[config.mk]
export PLATFORM = asap7
export DESIGN_NAME = ili9341_spi_tx_flat
export DESIGN_NICKNAME = d
export VERILOG_FILES = /design/src/rtl/ili9341_spi_tx_if.sv /design/src/rtl/ili9341_spi_tx.sv /design/src/flat_wrapper.sv
export SDC_FILE = /design/constraint.sdc
export NUM_CORES = 1
export LEC_CHECK = 0
export BUFFER_PORTS_ARGS = -buffer_cell BUFx2_ASAP7_75t_R
export CORE_AREA = 1.5 1.5 6.9 7.1
export CORNER = WC
export CTS_BUF_LIST = BUFx2_ASAP7_75t_R
export DETAILED_ROUTE_END_ITERATION = 10
export DIE_AREA = 0 0 8.4 8.6
export PLACE_DENSITY = 0.77
export SLEW_MARGIN = 20
export SYNTH_ARGS = -nofsm -noshare
export SYNTH_HDL_FRONTEND = slang
export SYNTH_SLANG_ARGS = --single-unit
export TNS_END_PERCENT = 5
[constraint.sdc]
# times in ps, capacitances in fF
create_clock -name clk_i -period 375 [get_ports clk_i]
set_clock_uncertainty 10 [all_clocks]
set_input_delay 37.5 -clock clk_i [delete_from_list [all_inputs] [get_ports clk_i]]
set_output_delay 37.5 -clock clk_i [all_outputs]
set_load 2 [all_outputs]
[src/rtl/ili9341_spi_tx_if.sv]
// ili9341_spi_tx_if: word handshake and status between the ILI9341 sequencer and the SPI transmitter
interface ili9341_spi_tx_if;
    logic       in_valid;
    logic       in_ready;
    logic       in_dc;
    logic [7:0] in_data;
    logic       done;
    logic       busy;

    modport master (output in_valid, in_dc, in_data, input in_ready, done, busy);
    modport slave  (input in_valid, in_dc, in_data, output in_ready, done, busy);
endinterface

[src/rtl/ili9341_spi_tx.sv]
// ili9341_spi_tx: byte-level SPI mode-0 transmitter for the ILI9341 panel; define ILI9341_SPI_BURST_EN to keep CS low across back-to-back words
module ili9341_spi_tx #(
    parameter int unsigned CLK_DIV = 2
) (
    input  logic              clk_i,
    input  logic              rst_n_i,
    ili9341_spi_tx_if.slave   bus,
    output logic              spi_sck_o,
    output logic              spi_mosi_o,
    output logic              spi_dc_o,
    output logic              spi_cs_n_o
);
    localparam int unsigned    CW       = (CLK_DIV > 1) ? $clog2(CLK_DIV) : 1;
    localparam logic [CW-1:0]  CNT_LAST = CW'(CLK_DIV - 1);

    typedef enum logic [2:0] {IDLE, LOW, HIGH, HOLD, GAP} state_t;

    state_t        state_q, state_d;
    logic [CW-1:0] cnt_q, cnt_d;
    logic [2:0]    idx_q, idx_d;
    logic [7:0]    shift_q, shift_d;
    logic          dc_q, dc_d;
    logic          done_q, done_d;
    logic          run_q;
    logic          last;
    logic          ready;
    logic          accept;
    logic          on_wire;

    assign last = cnt_q == CNT_LAST;
`ifdef ILI9341_SPI_BURST_EN
    assign ready = run_q & ((state_q == IDLE) | ((state_q == HOLD) & last));
`else
    assign ready = run_q & (state_q == IDLE);
`endif
    assign accept  = bus.in_valid & ready;
    assign on_wire = (state_q == LOW) | (state_q == HIGH);

    assign bus.in_ready = ready;
    assign bus.done     = done_q;
    assign bus.busy     = state_q != IDLE;
    assign spi_sck_o    = state_q == HIGH;
    assign spi_mosi_o   = on_wire & shift_q[idx_q];
    assign spi_dc_o     = dc_q;
    assign spi_cs_n_o   = !(on_wire | (state_q == HOLD));

    // State, counters and latched word; run_q holds in_ready low until the first cycle after reset
    always_ff @(posedge clk_i) begin
        if (!rst_n_i) begin
            state_q <= IDLE;
            cnt_q   <= '0;
            idx_q   <= '0;
            shift_q <= '0;
            dc_q    <= 1'b0;
            done_q  <= 1'b0;
            run_q   <= 1'b0;
        end else begin
            state_q <= state_d;
            cnt_q   <= cnt_d;
            idx_q   <= idx_d;
            shift_q <= shift_d;
            dc_q    <= dc_d;
            done_q  <= done_d;
            run_q   <= 1'b1;
        end
    end

    // Next-state: each non-idle phase lasts CLK_DIV cycles; bits go out MSB first
    always_comb begin
        state_d = state_q;
        cnt_d   = last ? '0 : cnt_q + 1'b1;
        idx_d   = idx_q;
        shift_d = shift_q;
        dc_d    = dc_q;
        done_d  = 1'b0;
        case (state_q)
            IDLE: begin
                cnt_d = '0;
                if (accept) begin
                    state_d = LOW;
                    idx_d   = 3'd7;
                    shift_d = bus.in_data;
                    dc_d    = bus.in_dc;
                end
            end
            LOW:  if (last) state_d = HIGH;
            HIGH: begin
                if (last) begin
                    state_d = (idx_q == 3'd0) ? HOLD : LOW;
                    idx_d   = (idx_q == 3'd0) ? idx_q : idx_q - 3'd1;
                end
            end
            HOLD: begin
                if (last) begin
                    done_d  = 1'b1;
                    state_d = GAP;
                    if (accept) begin
                        state_d = LOW;
                        idx_d   = 3'd7;
                        shift_d = bus.in_data;
                        dc_d    = bus.in_dc;
                    end
                end
            end
            GAP:  if (last) state_d = IDLE;
            default: state_d = IDLE;
        endcase
    end
endmodule

[src/flat_wrapper.sv]
// flat-port wrapper written by rule: the top's interface ports become plain ports
module ili9341_spi_tx_flat 
#(
    parameter int unsigned CLK_DIV = 2
)
  (clk_i, rst_n_i, spi_sck_o, spi_mosi_o, spi_dc_o, spi_cs_n_o, bus_in_valid, bus_in_dc, bus_in_data, bus_in_ready, bus_done, bus_busy);
  ili9341_spi_tx_if bus_i ();
  input  logic clk_i;
  input  logic rst_n_i;
  output logic spi_sck_o;
  output logic spi_mosi_o;
  output logic spi_dc_o;
  output logic spi_cs_n_o;
  input wire logic [$bits(bus_i.in_valid)-1:0] bus_in_valid;
  input wire logic [$bits(bus_i.in_dc)-1:0] bus_in_dc;
  input wire logic [$bits(bus_i.in_data)-1:0] bus_in_data;
  output wire logic [$bits(bus_i.in_ready)-1:0] bus_in_ready;
  output wire logic [$bits(bus_i.done)-1:0] bus_done;
  output wire logic [$bits(bus_i.busy)-1:0] bus_busy;
  assign bus_i.in_valid = bus_in_valid;
  assign bus_i.in_dc = bus_in_dc;
  assign bus_i.in_data = bus_in_data;
  assign bus_in_ready = bus_i.in_ready;
  assign bus_done = bus_i.done;
  assign bus_busy = bus_i.busy;
  ili9341_spi_tx #(.CLK_DIV(CLK_DIV)) u_core (.clk_i(clk_i), .rst_n_i(rst_n_i), .bus(bus_i), .spi_sck_o(spi_sck_o), .spi_mosi_o(spi_mosi_o), .spi_dc_o(spi_dc_o), .spi_cs_n_o(spi_cs_n_o));
endmodule
==> impl_metrics.json, run 1 <==
{
  "status": "finished, violations left",
  "violations": "setup timing",
  "hold_viol": 0,
  "rows": 20,
  "fin_crit_ps": 433,
  "io_pins": 19,
  "grt-ovfl-total": 0,
  "place_inst": 160,
  "drive_above_1_share": 0.504,
  "worst_pin_slew_ps": 94.2,
  "antenna-diode-count": 0,
  "max_cap_violations": 0,
  "finalNonFillerCells": 177,
  "whs_endpoint": "u_core.run_q$_DFF_P_",
  "synthTopCellsByArea": "DFFHQNx1, BUFx6f, OA211x2",
  "postSynthAreaPerCell_sq_um": 0.134,
  "h-tree-depth": 1,
  "gr-usage-m2": 0.0915,
  "p_int_w": 0.0000713,
  "p_switching_w": 0.0000288,
  "drcViolationCount": 0,
  "cp.arrival_ps": 385,
  "yosysUniqueCellTypes": 26,
  "synth_largest_area_cell": "DFFHQNx1",
  "syn_to_final_growth_pct": 12.4,
  "r2r-start": "u_core.idx_q[0]$_SDFFE_PN0P_",
  "max_stage_delay_ps": 110,
  "setup_slack_ps": -57.5,
  "die_x_um": 8.40,
  "grt_pass1_wl_um": 392,
  "ant_nets": 0,
  "dp_slack_ps": 7.75,
  "period_share": 1.15,
  "wirelength_um": 237,
  "fp.dieArea_sq_um": 72.2,
  "drtIter0Drc": 43,
  "nNetsFinal": 150,
  "seqPwrFrac": 0.516,
  "cp-start-kind": "flip-flop",
  "hpwl_um": 175,
  "min_path_type": "in -> reg",
  "track_usage": 0.0413,
  "yosys_warnings": 1,
  "grt-busiest-layer": "M2",
  "numPortBuffers": 18,
  "coreArea_sq_um": 28.9,
  "synth_cells": 114,
  "synthesis.area_sq_um": 15.2,
  "grt_use_m4": 0.0186,
  "place_congestion": 0.480,
  "synth_common_cells": "DFFHQNx1, BUFx6f, NAND2x1, OA211x2, INVx1",
  "final-setup-viol-count": 3,
  "worst_ep_required_time_ps": 328,
  "synthMostInstantiatedCell": "DFFHQNx1",
  "slew_violations": 0,
  "hold_start": "rst_n_i",
  "powerDensity_nw_per_um2": 5860,
  "synth-main-ff-cell": "DFFHQNx1",
  "min_path_cells": 2,
  "ff_latch_area_sq_um": 5.25,
  "cts_buffer_depth": 2,
  "drt_first_pass_iters": 2,
  "cts_buffers": 3,
  "peakVddDrop_v": 0.00253,
  "critical_path.slowest_cell": "DFFHQNx1",
  "timing.rr.end": "u_core.idx_q[1]$_SDFFE_PN0P_",
  "multiInputGateArea_sq_um": 7.13,
  "cp_common_cell": "BUFx3",
  "synth_nets": 126,
  "power_w": 0.000100,
  "synth-seq-cells": 18,
  "max_clock_freq_ghz": 2.31,
  "vias": 1042,
  "critPathMaxFanout": 5,
  "cts.sinks": 18,
  "m3_usage": 0.0727,
  "start_util": 0.528,
  "cts_tree": "built",
  "path_clk_slew_ps": 50,
  "grt_setup_unrepaired": "true",
  "synthArstFlopShare": 0,
  "wire_per_inst_um": 1.34,
  "clk_latency_ps": 67,
  "relSlewSlack": 0.706,
  "n_fill_cell": 143,
  "synth_top_area_share": 0.344,
  "fin_util": 0.593,
  "critPathCaptureType": "output port",
  "p_clk_frac": 0.210,
  "r2r_slack_ps": -30,
  "yosysSeqAreaShare": 0.344,
  "swShare": 0.287,
  "cts_root_buf": "BUFx2",
  "vias_per_cell": 5.89,
  "worstSetupPathType": "reg -> out",
  "combPwrFrac": 0.274,
  "dieHeight_um": 8.60,
  "cellLeakagePower_nw": 204,
  "rr_worst_depth": 7,
  "grt_max_degree": 19,
  "path_cells": "BUFx3 -> AND2x4 -> AOI21x1 -> OR3x1 -> AND5x1 -> BUFx3",
  "grt_pass1_vias": 942
}
-- power groups by stage --
stage	Sequential [W]	Clock (W)	Combinational [W]
2_1_floorplan	0.0000533	0	0.0000267
3_3_place_gp	0.0000537	0	0.0000244
5_1_grt	0.0000520	0.0000225	0.0000289
4_1_cts	0.0000517	0.0000211	0.0000262
3_5_place_dp	0.0000537	0	0.0000247
6_report	0.0000517	0.0000211	0.0000275
-- critical path: cells and delay by family (launching register included) --
family | cells | cell delay (ps)
buffers and inverters | 2 | 75
AOI/OAI and AO/OA | 1 | 18
and+or+nand+nor | 3 | 114
DFF | 1 | 110
-- metrics by stage --
step / cell area [sq um] / setup TNS, ps / hold WS, ps
2_1_floorplan: 15.2 / 0 / 11.5
6_report: 17.1 / -110 / 7.66
3_5_place_dp: 15.7 / 0 / 63.3
5_1_grt: 17.1 / -144 / 7.87
3_3_place_gp: 15.7 / 0 / 62.2
4_1_cts: 16.4 / -101 / 1.94
-- kinds of logic (layout without fill, tap and decap cells) --
| kind of cell | after synthesis | after routing | share of synthesized area |
|---|---|---|---|
| compound gates | 24 | 24 | 0.178 |
| xor+xnor | 2 | 2 | 0.0211 |
| simple gates | 42 | 42 | 0.265 |
| buf+inv | 28 | 51 | 0.191 |
| flops | 18 | 18 | 0.344 |
-- layout make-up --
type	instances	area share
multi-input combinational	68	0.416
sequential	18	0.306
timing repair buffer	37	0.167
tap	40	0.0681
inverter	10	0.0264
clock buffer	3	0.0128
clock inverter	1	0.00340
-- placed cells by master, fill, tap and decap left out --
master / instances
AND2x2: 5
BUFx2: 33
OR3x1: 6
OR4x1: 1
INVx1: 9
AND3x1: 5
AO32x1: 1
OR3x2: 1
AOI22x1: 1
OR2x2: 1
OA21x2: 2
AND5x1: 2
NAND3x2: 1
NOR2x1: 4
INVx2: 2
AO21x1: 3
BUFx6f: 1
AND4x1: 1
XNOR2x2: 1
NAND2x1: 13
OA211x2: 13
XOR2x2: 1
AND2x4: 1
BUFx3: 6
DFFHQNx1: 18
NAND2x2: 1
AOI21x1: 4
-- state kept, by name (all words and copies together), names as in the netlist --
register         flops
u_core.shift_q       8
u_core.state_q       3
u_core.spi_dc_o      1
u_core.run_q         1
u_core.cnt_q         1
u_core.bus.done      1
u_core.idx_q         3
-- routing by layer --
layer  vias up  routed length [um]
M4          14                  20
M7           -                   0
M1         422                   -
M3          55                 115
M5           0                  11
M6           0                   0
M2         551                  90
-- worst max path at each step --
stage | start | to | cells past startpoint
floorplan | u_core.state_q[0]$_SDFFE_PN0P_ | u_core.shift_q[3]$_SDFFE_PN0P_ | 7
global placement | u_core.idx_q[0]$_SDFFE_PN0P_ | spi_mosi_o | 5
detailed placement | u_core.idx_q[0]$_SDFFE_PN0P_ | spi_mosi_o | 5
CTS | u_core.idx_q[0]$_SDFFE_PN0P_ | spi_mosi_o | 6
global route | u_core.idx_q[0]$_SDFFE_PN0P_ | spi_mosi_o | 6
finish | u_core.idx_q[0]$_SDFFE_PN0P_ | spi_mosi_o | 6
-- what timing repair did --
item	CTS	global route
setup buffers	3	0
endpoints found under the hold margin	1	9
pin swaps	2	0
setup endpoints to repair	3	8
resized for setup	5	3
hold buffers	1	9
No activity file was read; power rests on OpenSTA's default activity.
==> run 2, diff against run 1 <==
--- a/config.mk
+++ b/config.mk
@@ -12,6 +12,7 @@
 export DETAILED_ROUTE_END_ITERATION = 10
 export DIE_AREA = 0 0 8.4 8.6
 export PLACE_DENSITY = 0.77
+export RECOVER_POWER = 25
 export SLEW_MARGIN = 20
 export SYNTH_ARGS = -nofsm -noshare
 export SYNTH_HDL_FRONTEND = slang
==> impl_metrics.json, run 2 (same netlist as run 1, synthesis figures left out) <==
{
  "status": "finished, violations left",
  "violations": "setup timing",
  "min_path_type": "in -> reg",
  "track_usage": 0.0413,
  "drive_above_1_share": 0.496,
  "dieHeight_um": 8.60,
  "cts_buffer_depth": 2,
  "reg.largest.list": "u_core.shift_q: 8 flops, u_core.idx_q: 3 flops, u_core.state_q: 3 flops",
  "start_util": 0.528,
  "grt_max_degree": 19,
  "dp_slack_ps": 7.75,
  "fin_crit_ps": 433,
  "ant_nets": 0,
  "powerDensity_nw_per_um2": 5880,
  "r2r_slack_ps": -30,
  "dr_wl_m4_um": 18,
  "critPathMaxFanout": 5,
  "cp.arrival_ps": 385,
  "drcViolationCount": 0,
  "grt_pass1_wl_um": 392,
  "largest-register": "u_core.shift_q",
  "wirelength_um": 238,
  "hpwl_um": 175,
  "grt-ovfl-total": 0,
  "layout_common_cells": "BUFx2, DFFHQNx1, NAND2x1, OA211x2, INVx1",
  "critPathCaptureType": "output port",
  "grt_pass1_vias": 942,
  "final-setup-viol-count": 3,
  "numPortBuffers": 18,
  "antenna-diode-count": 0,
  "timing.rr.end": "u_core.idx_q[1]$_SDFFE_PN0P_",
  "finalNonFillerCells": 177,
  "fin_hold_ws_ps": 7.81,
  "rr_worst_depth": 7,
  "cts_buffers": 3,
  "h-tree-depth": 1,
  "fp.dieArea_sq_um": 72.2,
  "peakVddDrop_v": 0.00252,
  "rows": 20,
  "max_clock_freq_ghz": 2.31,
  "fin_util": 0.589,
  "r2r-start": "u_core.idx_q[0]$_SDFFE_PN0P_",
  "die_x_um": 8.40,
  "period_share": 1.15,
  "layout_commonest_cell": "BUFx2",
  "drt_first_pass_iters": 2,
  "worstSetupPathType": "reg -> out",
  "io_pins": 19,
  "cts_root_buf": "BUFx2",
  "max_cap_violations": 0,
  "clk_latency_ps": 67,
  "cts_tree": "built",
  "cp-start-kind": "flip-flop",
  "worst_ep_required_time_ps": 328,
  "worst_pin_slew_ps": 94.1,
  "crit_start": "u_core.idx_q[0]$_SDFFE_PN0P_",
  "path_clk_slew_ps": 50,
  "place_inst": 160,
  "hold_viol": 0,
  "relSlewSlack": 0.706,
  "vias": 1029,
  "coreArea_sq_um": 28.9,
  "drtIter0Drc": 40,
  "largest_reg_flops": 8,
  "grt_setup_unrepaired": "true",
  "place_congestion": 0.480,
  "cts.sinks": 18,
  "setup_slack_ps": -57.5,
  "cellLeakagePower_nw": 202,
  "slew_violations": 0,
  "syn_to_final_growth_pct": 11.6,
  "nNetsFinal": 150,
  "wire_per_inst_um": 1.34,
  "dr_wl_m3_um": 114,
  "vias_per_cell": 5.81,
  "wl_m2_um": 94,
  "endpoint": "spi_mosi_o"
}
run 2: cell count changes in the layout (fill, tap and decap cells not counted):
cell / change
NAND3x1: +1
NAND3x2: -1
run 2: routing by layer:
layer	up-vias	global-route usage	share of wire
M7	-	0	0
M6	0	0	0
M5	0	0.0212	0.046
M4	14	0.0186	0.076
M3	49	0.0727	0.48
M2	544	0.0915	0.39
M1	422	-	-
run 2: final cells by class:
class	count	area [sq um]
fillers	144	11.9
clock inverters	1	0.0583
well taps	40	1.17
flip-flops and latches	18	5.25
repair buffers	37	2.86
clock buffers	3	0.219
inverters	10	0.452
multi-input cells	68	7.00
run 2: through the flow:
step | area (sq um) | setup TNS (ps) | total power [W]
after detailed placement | 15.7 | 0 | 0.0000784
after global routing | 17.0 | -144 | 0.000103
final | 17.0 | -109 | 0.0000999
after global placement | 15.7 | 0 | 0.0000781
after CTS | 16.4 | -101 | 0.0000990
after floorplan | 15.2 | 0 | 0.0000800
run 2: worst min-delay path by stage:
stage | endpoint | slack, ps | cells past startpoint | from
after global placement | u_core.run_q$_DFF_P_ | 62 | 1 | rst_n_i
final | u_core.run_q$_DFF_P_ | 8 | 2 | rst_n_i
after detailed placement | u_core.run_q$_DFF_P_ | 63 | 1 | rst_n_i
after global routing | u_core.run_q$_DFF_P_ | 8 | 2 | rst_n_i
after floorplan | u_core.run_q$_DFF_P_ | 11 | 0 | rst_n_i
after CTS | u_core.shift_q[3]$_SDFFE_PN0P_ | 2 | 2 | bus_in_data[3]
run 2: power by group:
part           switching, W  internal, W  leakage (nW)
combinational     0.0000116    0.0000155           150
clock             0.0000140   0.00000702          3.54
sequential       0.00000300    0.0000486          49.0
total             0.0000286    0.0000711           202
run 2: repair_timing:
item,in CTS,in global routing
pin swaps,2,0
gates cloned,0,0
hold buffers,1,9
resized for setup,5,3
endpoints found under the hold margin,1,9
endpoints found under the setup margin,3,8
setup buffers,3,0
run 2: worst max-delay path, cell delays in order, from the launching register on:
cell and delay [ps]:
DFFHQNx1 110, BUFx3 45, AND2x4 30, AOI21x1 18, OR3x1 26, AND5x1 58, BUFx3 30
==> run 3, diff against run 2 <==
--- a/config.mk
+++ b/config.mk
@@ -6,11 +6,11 @@
 export NUM_CORES = 1
 export LEC_CHECK = 0
 export BUFFER_PORTS_ARGS = -buffer_cell BUFx2_ASAP7_75t_R
-export CORE_AREA = 1.5 1.5 6.9 7.1
+export CORE_AREA = 1.2 1.2 6.6 6.8
 export CORNER = WC
 export CTS_BUF_LIST = BUFx2_ASAP7_75t_R
 export DETAILED_ROUTE_END_ITERATION = 10
-export DIE_AREA = 0 0 8.4 8.6
+export DIE_AREA = 0 0 7.8 8
 export PLACE_DENSITY = 0.77
 export RECOVER_POWER = 25
 export SLEW_MARGIN = 20
==> impl_metrics.json, run 3 (same netlist as run 1, synthesis figures left out) <==
{
  "drt_first_pass_iters": 2,
  "dieHeight_um": 8,
  "grt_pass1_wl_um": 384,
  "io_pins": 19,
  "grt_pass1_vias": 963,
  "cts_root_buf": "BUFx2",
  "max_clock_freq_ghz": 2.33,
  "timing.rr.end": "u_core.idx_q[1]$_SDFFE_PN0P_",
  "seqPwrFrac": 0.522,
  "swShare": 0.284,
  "coreArea_sq_um": 28.9,
  "min_path_type": "in -> reg",
  "p_switching_w": 0.0000282,
  "worstSetupPathType": "reg -> out",
  "endpoint": "spi_mosi_o",
  "numPortBuffers": 18,
  "largest_reg_flops": 8,
  "vias_per_cell": 5.77,
  "cellLeakagePower_nw": 199,
  "r2r-start": "u_core.state_q[2]$_SDFFE_PN0P_",
  "dr_wl_m4_um": 20,
  "vias": 999,
  "antenna-diode-count": 0,
  "combPwrFrac": 0.266,
  "h-tree-depth": 1,
  "path_cells": "BUFx3 -> AND2x2 -> AO21x1 -> AOI22x1 -> AND5x1 -> BUFx3",
  "max_cap_violations": 0,
  "period_share": 1.14,
  "cp.arrival_ps": 382,
  "fin_crit_ps": 429,
  "powerDensity_nw_per_um2": 5890,
  "cts_buffers": 3,
  "setup_tns_ps": -54.1,
  "hpwl_um": 169,
  "critPathCaptureType": "output port",
  "p_clk_frac": 0.211,
  "crit_start": "u_core.idx_q[0]$_SDFFE_PN0P_",
  "setup_slack_ps": -54.1,
  "start_util": 0.528,
  "layout_commonest_cell": "BUFx2",
  "critical_path.slowest_cell": "DFFHQNx1",
  "cp-start-kind": "flip-flop",
  "reg.largest.list": "u_core.shift_q: 8 flops, u_core.idx_q: 3 flops, u_core.state_q: 3 flops",
  "wire_per_inst_um": 1.28,
  "dr_wl_m3_um": 104,
  "max_stage_delay_ps": 101,
  "grt_max_degree": 23,
  "wl_m2_um": 83,
  "hold_viol": 0,
  "worst_ep_required_time_ps": 328,
  "nNetsFinal": 146,
  "place_congestion": 0.459,
  "path_clk_slew_ps": 50,
  "wirelength_um": 221,
  "grt_setup_unrepaired": "true",
  "cts_buffer_depth": 2,
  "final-setup-viol-count": 1,
  "cp_common_cell": "BUFx3",
  "dp_slack_ps": 11.1,
  "ant_nets": 0,
  "r2r_slack_ps": 10,
  "rows": 20,
  "track_usage": 0.0463,
  "violations": "setup timing",
  "relSlewSlack": 0.548,
  "slew_violations": 0,
  "die_x_um": 7.80,
  "grt-ovfl-total": 0,
  "clk_latency_ps": 67,
  "drcViolationCount": 0,
  "cts_tree": "built",
  "power_w": 0.0000990,
  "critPathMaxFanout": 4,
  "fp.dieArea_sq_um": 62.4,
  "worst_pin_slew_ps": 145,
  "syn_to_final_growth_pct": 10.3,
  "status": "finished, violations left",
  "rr_worst_depth": 4,
  "fin_util": 0.582,
  "cts.sinks": 18,
  "drive_above_1_share": 0.481,
  "p_int_w": 0.0000707,
  "largest-register": "u_core.shift_q",
  "drtIter0Drc": 17,
  "layout_common_cells": "BUFx2, DFFHQNx1, NAND2x1, OA211x2, INVx1",
  "peakVddDrop_v": 0.00257
}
run 3: cell types whose count changed in the layout (fill, tap and decap cells not counted), sizes merged:
| cell | before | now |
|---|---|---|
| BUF | 40 | 36 |
run 3: metal layers:
layer  GRT usage  vias up  share of wire
M1             -      413              -
M2        0.0954      512           0.38
M3        0.0885       59           0.47
M4        0.0202       15          0.090
M5        0.0234        0          0.054
M6             0        0              0
M7             0        -              0
run 3: critical path: cells and delay by family, from the launching register on:
kind / cells / cell delay (ps)
buffers and inverters: 2 / 69
flip-flops: 1 / 101
AO/OA/AOI/OAI: 2 / 57
AND/OR/NAND/NOR: 2 / 88
run 3: layout make-up:
class,count,area [sq um]
Tap cell,40,1.17
Sequential cell,18,5.25
Clock inverter,1,0.0583
Clock buffer,3,0.219
Timing Repair Buffer,33,2.61
Fill cell,158,12.1
Multi-Input combinational cell,68,7.07
Inverter,10,0.437
run 3: how the worst min path moves through the flow:
stage                                          end  cells after the start      startpoint  slack, ps
floorplan                     u_core.run_q$_DFF_P_                      0         rst_n_i         11
global placement              u_core.run_q$_DFF_P_                      1         rst_n_i         62
detailed placement            u_core.run_q$_DFF_P_                      1         rst_n_i         62
CTS                 u_core.shift_q[0]$_SDFFE_PN0P_                      2  bus_in_data[0]        0.5
global route                  u_core.run_q$_DFF_P_                      2         rst_n_i          3
finish                        u_core.run_q$_DFF_P_                      2         rst_n_i          7
run 3: what timing repair did:
| action | 4_1_cts | 5_1_grt |
|---|---|---|
| gates resized for setup | 4 | 3 |
| endpoints found under the setup margin | 3 | 4 |
| setup buffers | 1 | 0 |
| pin swaps | 0 | 2 |
| hold buffers | 1 | 9 |
| hold endpoints to repair | 1 | 9 |
run 3: power groups by stage:
stage	logic [W]	clock network (W)	registers (W)
2_1_floorplan	0.0000267	0	0.0000533
6_report	0.0000264	0.0000209	0.0000517
5_1_grt	0.0000278	0.0000229	0.0000520
3_5_place_dp	0.0000244	0	0.0000536
4_1_cts	0.0000252	0.0000214	0.0000517
3_3_place_gp	0.0000242	0	0.0000536
run 3: per-stage QoR:
step	std cells	instance area, sq um	hold WS (ps)
6_report	173	16.8	7.20
5_1_grt	173	16.8	2.96
4_1_cts	164	16.0	0.496
3_3_place_gp	158	15.5	61.9
2_1_floorplan	114	15.2	11.5
3_5_place_dp	158	15.5	62.5
